--- config.mk ---
export PLATFORM = ihp-sg13g2
export DESIGN_NAME = pipeline_stall_ctrl
export DESIGN_NICKNAME = d
export VERILOG_FILES = /design/src/rtl/pipeline_stall_ctrl.sv
export SDC_FILE = /design/constraint.sdc
export NUM_CORES = 1
export LEC_CHECK = 0
export ABC_AREA = 1
export BUFFER_PORTS_ARGS = -buffer_cell sg13g2_buf_2
export CORE_ASPECT_RATIO = 0.8
export CORE_MARGIN = 30
export CORE_UTILIZATION = 30
export CTS_BUF_LIST = sg13g2_buf_8 sg13g2_buf_16
export CTS_CLUSTER_DIAMETER = 200
export CTS_CLUSTER_SIZE = 7
export DETAILED_ROUTE_END_ITERATION = 8
export PLACE_DENSITY = 0.58
export SLEW_MARGIN = 20
export SYNTH_ARGS = -nofsm -noshare
export SYNTH_HDL_FRONTEND = slang
export SYNTH_SLANG_ARGS = --single-unit
--- constraint.sdc ---
create_clock -name clk -period 5.8 [get_ports clk]
set_input_delay 0.58 -clock clk [delete_from_list [all_inputs] [get_ports clk]]
set_output_delay 0.58 -clock clk [all_outputs]
set_load 0.01 [all_outputs]
--- src/rtl/pipeline_stall_ctrl.sv ---
// pipeline_stall_ctrl: turns hazard/branch/memory-ready/debug inputs into pipeline freeze, bubble and flush controls
// with saturating event counters and a hazard-stall watchdog.
module pipeline_stall_ctrl #(
  parameter int CNT_W     = 32,
  parameter int MAX_STALL = 8
) (
  input  logic             clk,
  input  logic             rst_n,
  input  logic             i_hazarddetected,
  input  logic             i_branch_taken,
  input  logic             i_mem_ready,
  input  logic             i_halt_req,
  input  logic             i_resume,
  input  logic             i_perf_clr,
  output logic             o_freeze_pc,
  output logic             o_freeze_if_id,
  output logic             o_bubble_id_ex,
  output logic             o_flush_if_id,
  output logic             o_flush_id_ex,
  output logic             o_freeze_all,
  output logic             o_halted,
  output logic             o_stall_timeout,
  output logic [CNT_W-1:0] o_hazard_cycles,
  output logic [CNT_W-1:0] o_mem_wait_cycles,
  output logic [CNT_W-1:0] o_flush_count
);
  typedef enum logic [1:0] {RUN, HAZ_STALL, MEM_WAIT, HALT} state_t;
  localparam int SW = $clog2(MAX_STALL + 1);
  localparam logic [SW-1:0] MAX = SW'(MAX_STALL);
  state_t r_state, w_next;
  logic [SW-1:0] r_consec, w_consec_nxt;
  logic [CNT_W-1:0] r_hc, r_mw, r_fc;
  logic r_timeout, w_frz, w_halt, w_flush, w_haz;
  always_comb begin
    w_frz = rst_n & ~i_mem_ready;
    w_halt = rst_n & i_mem_ready & (r_state == HALT);
    w_flush = rst_n & i_mem_ready & (r_state != HALT) & i_branch_taken;
    w_haz = rst_n & i_mem_ready & (r_state != HALT) & ~i_branch_taken & i_hazarddetected;
    // A halted core stays halted through memory waits; only resume without halt_req releases it
    w_next = (r_state == HALT) ? ((i_resume & ~i_halt_req) ? RUN : HALT) :
             (i_halt_req & i_mem_ready) ? HALT :
             ~i_mem_ready ? MEM_WAIT :
             w_haz ? HAZ_STALL : RUN;
    w_consec_nxt = ~i_mem_ready ? r_consec :
                   w_haz ? ((r_consec == MAX) ? r_consec : r_consec + 1'b1) : '0;
  end
  always_ff @(posedge clk or negedge rst_n) begin
    if (!rst_n) begin
      r_state <= RUN;
      r_consec <= '0;
      r_hc <= '0;
      r_mw <= '0;
      r_fc <= '0;
      r_timeout <= 1'b0;
    end else begin
      r_state <= w_next;
      r_consec <= w_consec_nxt;
      if (i_perf_clr) begin
        r_hc <= '0;
        r_mw <= '0;
        r_fc <= '0;
        r_timeout <= 1'b0;
      end else begin
        if (w_haz && ~&r_hc) r_hc <= r_hc + 1'b1;
        if (w_frz && ~&r_mw) r_mw <= r_mw + 1'b1;
        if (w_flush && ~&r_fc) r_fc <= r_fc + 1'b1;
        if (w_consec_nxt == MAX) r_timeout <= 1'b1;
      end
    end
  end
  assign o_freeze_all = w_frz;
  assign o_freeze_pc = w_frz | w_halt | w_haz;
  assign o_freeze_if_id = w_frz | w_halt | w_haz;
  assign o_bubble_id_ex = w_halt | w_haz;
  assign o_flush_if_id = w_flush;
  assign o_flush_id_ex = w_flush;
  assign o_halted = (r_state == HALT);
  assign o_stall_timeout = r_timeout;
  assign o_hazard_cycles = r_hc;
  assign o_mem_wait_cycles = r_mw;
  assign o_flush_count = r_fc;
endmodule

-- Word-level counts from Yosys, hierarchy flattened
Cells that the tools add are included.
- memory bits (writable): 0
- input port bits: 8
- register bits after elaboration: 103
- bits in read-only memories: 0
- memories kept: 0
- latch bits: 0
- divide/modulo/power cells: 0
- equality and inequality tests: 4
- add/subtract/negate cells: 4
- shift operators: 0
- magnitude comparators: 0
- bitwise operators: 15
- multiply operators: 0
- multiplexer cells: 16
- reduce and logical (&&, ||, !) cells: 13
- operators with widths (kind ; count):
    $mux 32 ; 6
    $add 32x1->32 const B ; 3
    $reduce_and 32->1 ; 3
    $mux 4 ; 3
    $and 1x1->1 ; 9
    $eq 4x4->1 const B ; 2
    $mux 2 ; 4
    $reduce_bool 2->1 ; 4
    $add 4x1->4 const B ; 1
    $logic_and 1x1->1 ; 3
    $logic_not 1->1 ; 3
    $mux 1 ; 3
    $not 1->1 ; 3
    $or 1x1->1 ; 3
    $eq 2x2->1 const B ; 1
    $ne 2x2->1 const B ; 1

-- Depth between registers and ports, before layout
Gate-level depths: netlist of the first run.
- depth in word-level cells: 9
- mapped depth: 24

-- Worst setup path after synthesis of the first run
No wires, ideal clock.
- path type: register to register
- start: reg r_hc[0] (netlist: o_hazard_cycles[0])
- end: reg r_hc[11] (netlist: o_hazard_cycles[11])
- slack: 3.212 ns
- required time: 5.682 ns
- stages on the path, launching flop included: 19
- arrival time: 2.471 ns
- setup time: 0.118 ns
- cells stage by stage: dfrbpq_1 nand2_2 nor3_2 nand4_1 nor3_2 nand4_1 nor3_2 nand4_1 nor3_2 nand4_1 nor3_2 nand4_1 nor3_2 nand4_1 buf_4 nand2_2 buf_8 nand2_1 nor2b_1
- word-level cells in the longest chain between the ends: 4
- elaborated cells on any way between the ends: 7
- RTL lines (element ; RTL line ; RTL):
    from (decl) ; 32 ; logic [CNT_W-1:0] r_hc, r_mw, r_fc;
    from (signal assigned) ; 64 ; if (w_haz && ~&r_hc) r_hc <= r_hc + 1'b1;
    parallel branches: the longest is 4 deep, another holds $add 32x1->32 ; - ;
Parallel ways; which one is timed is not known. The select of a mux whose other input is x is not followed.
A chain may end at the register's enable or synchronous reset.

-- Worst setup path in the final report of the first run
- start: reg r_hc[0] (netlist: o_hazard_cycles[0])
- end: reg r_hc[6] (netlist: o_hazard_cycles[6])
The elaborated chain is that of the path after synthesis.

==> flow_summary.json, run 1 <==
{
  "path_cells": "nand2_2 > nor3_2 > nand4_1 > nor3_2 > nand4_1 > nor3_2 > nand4_1 > nor3_2 > nand4_1 > nor3_2 > nand4_1 > nor3_2 > nand4_1 > nand2_2 > buf_1 > buf_1 > nand3_1 > nand2_1",
  "vias": 4987,
  "grt_use_metal2": 0.107,
  "gr-usage-all-layers": 0.0508,
  "drt-wirelength-per-cell_um": 25.6,
  "rows": 43,
  "syn_area_per_cell_um2": 13.8,
  "worstMarginPinSlew_ns": 0.462,
  "cp_data_arrival_time_ns": 3.71,
  "wl_metal3_mm": 11.8,
  "layout-drive-gt1-share": 0.164,
  "ys_warn_count": 1,
  "synth_cell_types": 25,
  "netlist_area_um2": 10200,
  "final_design_area_no_fill_um2": 12100,
  "setup.worst_path.class": "reg -> reg",
  "slew_headroom": 0.816,
  "max_clock_freq_ghz": 0.283,
  "cts.htree.levels": 4,
  "synth_comb_area_leader": "simple AND/OR/NAND/NOR gates",
  "io_buffers": 111,
  "synth_seq_cells": 103,
  "clk_pin_slew_ns": 0.03,
  "grt_pass1_wl_mm": 34.8,
  "p_total_mw": 1.68,
  "drv_slew": 0,
  "routabilityCongestion": 0.546,
  "hold_class": "reg -> reg",
  "clockBufferDepth": 2,
  "clock_latency_ns": 0.30,
  "first_pass_iters": 4,
  "tapCellCount": 0,
  "finalCritPeriodShare": 0.609,
  "regArea_um2": 5050,
  "synth_most_common_cell": "nand2_1",
  "drc_errors": 0,
  "top_usage_layer": "Metal2",
  "end_kind": "flip-flop",
  "grt.metal3_usage": 0.0969,
  "synth_xor_area_frac": 0.00857,
  "die_w_um": 266,
  "path_delay_family": "simple AND/OR/NAND/NOR gates",
  "setup_tns_ns": 0,
  "hold_violations": 0,
  "grt_antenna_before_repair": 0,
  "syn_to_final_growth_pct": 18.7,
  "vias_per_cell": 5.58,
  "setup_viol": 0,
  "pre_cts_ws_ns": 2.22,
  "fillers": 2192,
  "die_area_um2": 59700,
  "synthMuxAreaShare": 0,
  "place_area_um2": 11300,
  "routed-wl-metal4_um": 59,
  "yosys-top-cells-count": "nand2_1 (148), inv_1 (105), dfrbpq_1 (103), nor2_1 (95), nor3_1 (75)",
  "nNetsFinal": 895,
  "synth_compound_area_frac": 0.0353,
  "wl_metal2_mm": 11.0,
  "detail-route-antenna-nets": 0,
  "syn_inst": 735,
  "cts_tree": "built",
  "cts_setup_buffers": 0,
  "grt_max_degree": 17,
  "clock-root-buffer": "buf_8",
  "clkSinkCount": 103,
  "critPathMaxStageDelay_ns": 0.27,
  "cts_made_buffers": 17,
  "ys_seq_area_frac": 0.496,
  "outcome": "finished, violations left",
  "core_area_um2": 33400,
  "dpl.hpwl_mm": 18.3,
  "ir_worst_vdd_v": 0.00206,
  "yosys.area_share.simple": 0.374,
  "cap_violations": 0,
  "yosysTopAreaCellShare": 0.496,
  "crit_required_ns": 5.98,
  "setup_slack_ns": 2.27,
  "power_density_nw_per_um2": 139,
  "syn-num-nets": 743,
  "total_leakage_power_nw": 1380,
  "post-route-util": 0.361,
  "overflow": 0,
  "grt_pass1_vias": 5240,
  "rsz0062_at_grt": "no",
  "failed_checks": "max-fanout violations",
  "first_iter_violations": 173,
  "synth_area_leaders": "dfrbpq_1 (50%), nand2_1 (11%), nor2_1 (6.8%)",
  "initial_core_util": 0.304,
  "synth.largest_area_cell": "dfrbpq_1",
  "multi_input_area_um2": 4250,
  "crit_fanout": 8,
  "grt_util_metal4": 0,
  "ys.flop_type": "dfrbpq_1",
  "wirelength_mm": 22.9,
  "diodes": 0,
  "ioPinCount": 112,
  "crit_slowest_cell": "nand4_1",
  "drv_fanout": 1,
  "min_period_ns": 3.53,
  "skew_ns": 0.00394,
  "die_y_um": 225,
  "start_kind": "flip-flop",
  "ctsResizeCount": 0,
  "crit_buf_inv": 2,
  "ctsHoldBuffers": 0
}
## where the power goes
| group | internal [mW] | total (mW) | switching (mW) |
|---|---|---|---|
| combinational | 0.0185 | 0.0653 | 0.0467 |
| sequential | 0.974 | 0.977 | 0.00285 |
| clock | 0.417 | 0.633 | 0.215 |
| total | 1.41 | 1.68 | 0.264 |
## metrics by stage
step,hold slack (ns),cells
floorplan,0.289,735
finish,0.292,894
detailed placement,0.287,868
global placement,0.285,868
global route,0.324,894
CTS,0.294,894
## worst min-delay path, delay by kind of cell, from the launching register on
kind / cells / cell delay, ns
AOI/OAI and AO/OA: 1 / 0.05
DFF: 1 / 0.18
and+or+nand+nor: 1 / 0.03
## registers in the layout, indices dropped and copies added, names as in the netlist
register and cells:
o_flush_count 32, o_stall_timeout 1, o_hazard_cycles 32, r_consec 4
r_state 2, o_mem_wait_cycles 32
## cells in the final DEF, fill, tap and decap left out, drive strengths merged
master    n
nand3    57
nand2b    4
a221oi    1
buf     181
nand2   153
nand4    29
xnor2     3
nor2b    12
and3      1
dfrbpq  103
inv     116
and2      5
nor2     95
nor3     87
a21oi    28
o21ai    10
nor4      5
and4      1
xor2      3
## worst paths after layout
| check | startpoint | endpoint | slack [ns] | depth (start not counted) |
|---|---|---|---|---|
| worst min-delay path | o_hazard_cycles[31] | o_hazard_cycles[31] | 0.29 | 2 |
| min in group asynchronous | rst_n | o_hazard_cycles[27] | 0.70 | 2 |
| worst min register to register | o_hazard_cycles[31] | o_hazard_cycles[31] | 0.29 | 2 |
| max in group asynchronous | rst_n | o_flush_count[11] | 4.20 | 6 |
| worst max-delay path | o_hazard_cycles[0] | o_hazard_cycles[6] | 2.27 | 18 |
| worst max register to register | o_hazard_cycles[0] | o_hazard_cycles[6] | 2.27 | 18 |
## cell type report
class | count | share of cell area
sequential | 103 | 0.418
clock buffer | 17 | 0.0621
clock inverter | 9 | 0.00406
multi-input combinational | 494 | 0.352
inverter | 107 | 0.0486
timing repair buffer | 164 | 0.115
## cells by family after synthesis
group / after synthesis
and+or+nand+nor: 449
DFF: 103
buffers and inverters: 138
xor gates and xnor gates: 6
AOI/OAI and AO/OA: 39
## per-layer routing
| layer | share of wire | vias up |
|---|---|---|
| Metal5 | 0 | - |
| Metal4 | 0.0026 | 0 |
| Metal3 | 0.52 | 21 |
| Metal2 | 0.48 | 2204 |
| Metal1 | - | 2762 |
Power figures use the tool's default switching activity.
==> inputs of run 2 (changes only) <==
PLACE_DENSITY = 0.6   (was 0.58)
clock period = 3.25 ns   (was 5.8 ns; I/O delays follow)
==> flow_summary.json, run 2 (same netlist as run 1, synthesis figures left out) <==
{
  "setup.worst_path.class": "reg -> reg",
  "ioPinCount": 112,
  "drt-wirelength-per-cell_um": 25.1,
  "layout-drive-gt1-share": 0.173,
  "clock_latency_ns": 0.30,
  "hp-start": "i_perf_clr",
  "crit_fanout": 6,
  "first_iter_violations": 186,
  "detail-route-antenna-nets": 0,
  "vias": 5067,
  "max_clock_freq_ghz": 0.339,
  "ir_worst_vdd_v": 0.00437,
  "hold_end": "o_mem_wait_cycles[31]",
  "cp_data_arrival_time_ns": 3.12,
  "initial_core_util": 0.304,
  "layoutNonFillerInstCount": 909,
  "ff2ff_path_depth": 20,
  "end_kind": "flip-flop",
  "wirelength_mm": 22.9,
  "die_w_um": 266,
  "grt_max_degree": 17,
  "post-route-util": 0.366,
  "grt_pass1_vias": 5236,
  "tapCellCount": 0,
  "skew_ns": 0.00293,
  "setup_tns_ns": 0,
  "outcome": "finished, violations left",
  "grt_pass1_wl_mm": 34.8,
  "crit_required_ns": 3.42,
  "failed_checks": "max-fanout violations",
  "slew_headroom": 0.851,
  "hold_violations": 0,
  "io_buffers": 111,
  "min_path_cells": 2,
  "diodes": 0,
  "layout_commonest_cell": "nand2_1",
  "drv_fanout": 1,
  "cts.htree.levels": 4,
  "r2r-end": "o_mem_wait_cycles[22]",
  "overflow": 0,
  "dpl.hpwl_mm": 18.4,
  "routabilityCongestion": 0.550,
  "cts_tree": "built",
  "cts_made_buffers": 17,
  "r2r_setup_slack_ns": 0.30,
  "grt_antenna_before_repair": 0,
  "dp_cells": 875,
  "min_period_ns": 2.95,
  "core_area_um2": 33400,
  "drv_slew": 0,
  "power_density_nw_per_um2": 245,
  "hold_class": "in -> reg",
  "gr-usage-all-layers": 0.0509,
  "clkSinkCount": 103,
  "first_pass_iters": 4,
  "clockBufferDepth": 2,
  "clock-root-buffer": "buf_8",
  "syn_to_final_growth_pct": 20.3,
  "rsz0062_at_grt": "no",
  "place_area_um2": 11400,
  "rows": 43,
  "setup_viol": 0,
  "worstMarginPinSlew_ns": 0.374,
  "timing.rr.start": "o_mem_wait_cycles[0]",
  "die_area_um2": 59700,
  "drc_errors": 0,
  "finalCritPeriodShare": 0.907,
  "cap_violations": 0,
  "nNetsFinal": 910,
  "die_y_um": 225,
  "start_kind": "flip-flop",
  "vias_per_cell": 5.57,
  "final_design_area_no_fill_um2": 12200,
  "clk_pin_slew_ns": 0.03,
  "total_leakage_power_nw": 1370,
  "p_total_mw": 2.99,
  "mostFrequentLayoutCells": "nand2_1 (147), buf_2 (116), inv_1 (114), dfrbpq_1 (103), nor2_1 (95)"
}
## run 2: cell types whose count changed in the layout (fill, tap and decap cells not counted), sizes merged
| cell | previous run | this run |
|---|---|---|
| buf | 181 | 196 |
## run 2: where the power goes
part	internal, mW	total (mW)	switching [mW]
Combinational	0.0347	0.117	0.0825
Clock	0.746	1.13	0.385
Sequential	1.74	1.74	0.00549
## run 2: cell type report
| class | count | area, um^2 |
|---|---|---|
| clock buffers | 17 | 749 |
| inverters | 107 | 586 |
| flip-flops and latches | 103 | 5050 |
| clock inverters | 9 | 49.0 |
| fillers | 2190 | 21200 |
| repair buffers | 179 | 1550 |
| multi-input cells | 494 | 4250 |
## run 2: critical path, cell delays in order (launching register included)
cell      delay, ns
dfrbpq_1       0.24
nand2_2        0.10
nor3_2         0.13
nand4_1        0.12
buf_2          0.11
nor3_2         0.12
nand4_1        0.21
nor3_2         0.15
nand4_1        0.13
buf_2          0.11
nor3_2         0.09
nand4_1        0.15
nor3_2         0.13
nand4_1        0.20
nor3_2         0.17
nand4_1        0.16
buf_1          0.15
buf_1          0.14
nand2_1        0.06
nand2_1        0.05
a21oi_1        0.08
## run 2: repair_timing
action                                  4_1_cts  5_1_grt
endpoints found under the setup margin        0       51
hold buffers                                  0        0
endpoints found under the hold margin         0        0
gates resized for setup                       0        1
setup buffers                                 0        8
## run 2: worst max path at each step
stage                         start               endpoint  slack (ns)  cells past startpoint
3_3_place_gp   o_mem_wait_cycles[0]   o_mem_wait_cycles[4]        0.20                     18
5_1_grt          o_hazard_cycles[0]    o_hazard_cycles[30]        0.02                     18
4_1_cts        o_mem_wait_cycles[0]   o_mem_wait_cycles[6]        0.16                     18
2_1_floorplan    o_hazard_cycles[0]    o_hazard_cycles[11]        0.66                     18
6_report       o_mem_wait_cycles[0]  o_mem_wait_cycles[22]        0.30                     20
3_5_place_dp   o_mem_wait_cycles[0]   o_mem_wait_cycles[6]        0.16                     18
## run 2: layer usage
layer | wire length (um) | GRT usage | vias to the layer above
Metal1 | - | - | 2793
Metal5 | 0 | 0 | -
Metal3 | 11700 | 0.0950 | 29
Metal2 | 11000 | 0.110 | 2245
Metal4 | 97 | 0 | 0
## run 2: metrics by stage
stage / worst slack, ns / hold slack, ns
after floorplan: 0.662 / 0.289
after global placement: 0.195 / 0.287
after detailed placement: 0.156 / 0.303
after CTS: 0.155 / 0.194
after global routing: 0.0198 / 0.192
final: 0.302 / 0.199
==> inputs of run 3 (changes only) <==
BUFFER_PORTS_ARGS = not set   (was -buffer_cell sg13g2_buf_2)
DONT_BUFFER_PORTS = 1   (was not set)
PLACE_DENSITY = 0.56   (was 0.6)
==> flow_summary.json, run 3 (same netlist as run 1, synthesis figures left out) <==
{
  "routed-wl-metal4_um": 262,
  "wl_metal3_mm": 11.4,
  "grt_pass1_vias": 4834,
  "worstMarginPinSlew_ns": 0.389,
  "layout-drive-gt1-share": 0.0535,
  "nNetsFinal": 786,
  "routabilityCongestion": 0.533,
  "detail-route-antenna-nets": 0,
  "ioPinCount": 112,
  "wirelength_mm": 22.5,
  "clock-root-buffer": "buf_8",
  "vias": 4778,
  "ctsHoldBuffers": 0,
  "vias_per_cell": 6.09,
  "cap_violations": 0,
  "first_pass_iters": 4,
  "setup_viol": 0,
  "layout_commonest_cell": "nand2_1",
  "hold_end": "o_mem_wait_cycles[31]",
  "total_leakage_power_nw": 1430,
  "max_clock_freq_ghz": 0.336,
  "gr-usage-all-layers": 0.0497,
  "grt_max_degree": 106,
  "hold-worst-slack_ns": 0.0966,
  "drc_errors": 0,
  "end_kind": "flip-flop",
  "p_int_mw": 2.51,
  "clockBufferDepth": 2,
  "initial_core_util": 0.304,
  "seqPwrFrac": 0.591,
  "io_buffers": 0,
  "min_path_cells": 1,
  "drv_slew": 0,
  "r2r-end": "o_mem_wait_cycles[9]",
  "power_density_nw_per_um2": 266,
  "pwr-share-clk": 0.384,
  "cts_tree": "built",
  "start_kind": "flip-flop",
  "cts.htree.levels": 4,
  "crit_required_ns": 3.44,
  "dp_cells": 742,
  "dpl.hpwl_mm": 17.0,
  "mostFrequentLayoutCells": "nand2_1 (148), inv_1 (114), dfrbpq_1 (102), nor2_1 (95), nor3_1 (75)",
  "drt-wirelength-per-cell_um": 28.7,
  "overflow": 0,
  "crit_fanout": 8,
  "die_y_um": 225,
  "setup_tns_ns": 0,
  "layoutNonFillerInstCount": 785,
  "syn_to_final_growth_pct": 9.12,
  "fillers": 2232,
  "grt_pass1_wl_mm": 33.6,
  "pre_cts_ws_ns": -0.0835,
  "r2r_setup_slack_ns": 0.27,
  "power_switching_share": 0.151,
  "finalCritPeriodShare": 0.917,
  "setup.worst_path.class": "reg -> reg",
  "cts_made_buffers": 17,
  "setup_slack_ns": 0.270,
  "clkSinkCount": 103,
  "tapCellCount": 0,
  "switchingPower_mw": 0.446,
  "clock_latency_ns": 0.31,
  "failed_checks": "max-fanout violations",
  "cp_data_arrival_time_ns": 3.17,
  "pwr-share-comb": 0.025,
  "ff2ff_path_depth": 20,
  "p_total_mw": 2.95,
  "clk_pin_slew_ns": 0.03,
  "first_iter_violations": 208,
  "diodes": 0,
  "die_w_um": 266,
  "rows": 43,
  "die_area_um2": 59700,
  "slew_headroom": 0.845,
  "hp-start": "i_perf_clr",
  "drv_fanout": 1,
  "skew_ns": 0.00640,
  "grt_antenna_before_repair": 0,
  "outcome": "finished, violations left",
  "hold_class": "in -> reg",
  "min_period_ns": 2.98,
  "core_area_um2": 33400,
  "ir_worst_vdd_v": 0.00334,
  "timing.rr.start": "o_mem_wait_cycles[1]",
  "hold_violations": 0,
  "wl_metal2_mm": 10.9
}
==> run 3: final cells by class <==
cell class	instances	area, um^2	area share
clock inverters	9	49.0	0.00442
inverters	107	586	0.0528
multi-input cells	494	4250	0.383
repair buffers	55	414	0.0373
flip-flops and latches	103	5050	0.455
clock buffers	17	749	0.0676
==> run 3: metrics by stage <==
stage	cell area, um^2	utilization
5_1_grt	11100	0.332
6_report	11100	0.332
4_1_cts	11000	0.329
3_3_place_gp	10200	0.304
2_1_floorplan	10200	-
3_5_place_dp	10200	0.304
==> run 3: worst max-delay path, cell delays in order (launching register included) <==
cell and delay [ns]:
dfrbpq_1 0.25, nand2_2 0.10, nor3_2 0.13, nand4_1 0.19, nor3_2 0.16, nand4_1 0.18, nor3_2 0.16, nand4_1 0.12
buf_2 0.12, nor3_2 0.09, nand4_1 0.18, nor3_2 0.17, nand4_1 0.19, nor3_2 0.16, nand4_1 0.14, nand2_1 0.10
buf_4 0.14, inv_2 0.06, buf_2 0.13, nand2_1 0.05, nand2_1 0.05
==> run 3: repair_timing <==
item,in CTS,in global routing
setup endpoints to repair,23,61
setup buffers,3,14
gates resized for setup,0,5
pin swaps,0,4
==> run 3: worst max-delay path by stage <==
stage	depth (start not counted)	startpoint	endpoint	slack, ns
6_report	20	o_mem_wait_cycles[1]	o_mem_wait_cycles[9]	0.27
3_3_place_gp	19	o_mem_wait_cycles[2]	o_mem_wait_cycles[13]	-0.09
5_1_grt	20	o_mem_wait_cycles[1]	o_mem_wait_cycles[6]	-0.01
3_5_place_dp	19	o_mem_wait_cycles[2]	o_mem_wait_cycles[14]	-0.08
2_1_floorplan	18	o_hazard_cycles[0]	o_hazard_cycles[11]	0.66
4_1_cts	20	o_mem_wait_cycles[2]	o_mem_wait_cycles[14]	0.03
==> run 3: power by group through the flow <==
stage	clock network [mW]	registers, mW	logic [mW]
global placement	0	1.76	0.0735
global route	1.21	1.74	0.0851
detailed placement	0	1.76	0.0748
floorplan	0	1.76	0.0624
finish	1.13	1.74	0.0753
CTS	1.16	1.74	0.0751
==> run 3: routing by layer <==
layer,GRT usage,vias to the layer above,part of all wire
Metal2,0.108,2167,0.48
Metal1,-,2548,-
Metal3,0.0920,61,0.51
Metal5,0,-,0.00058
Metal4,0,2,0.012
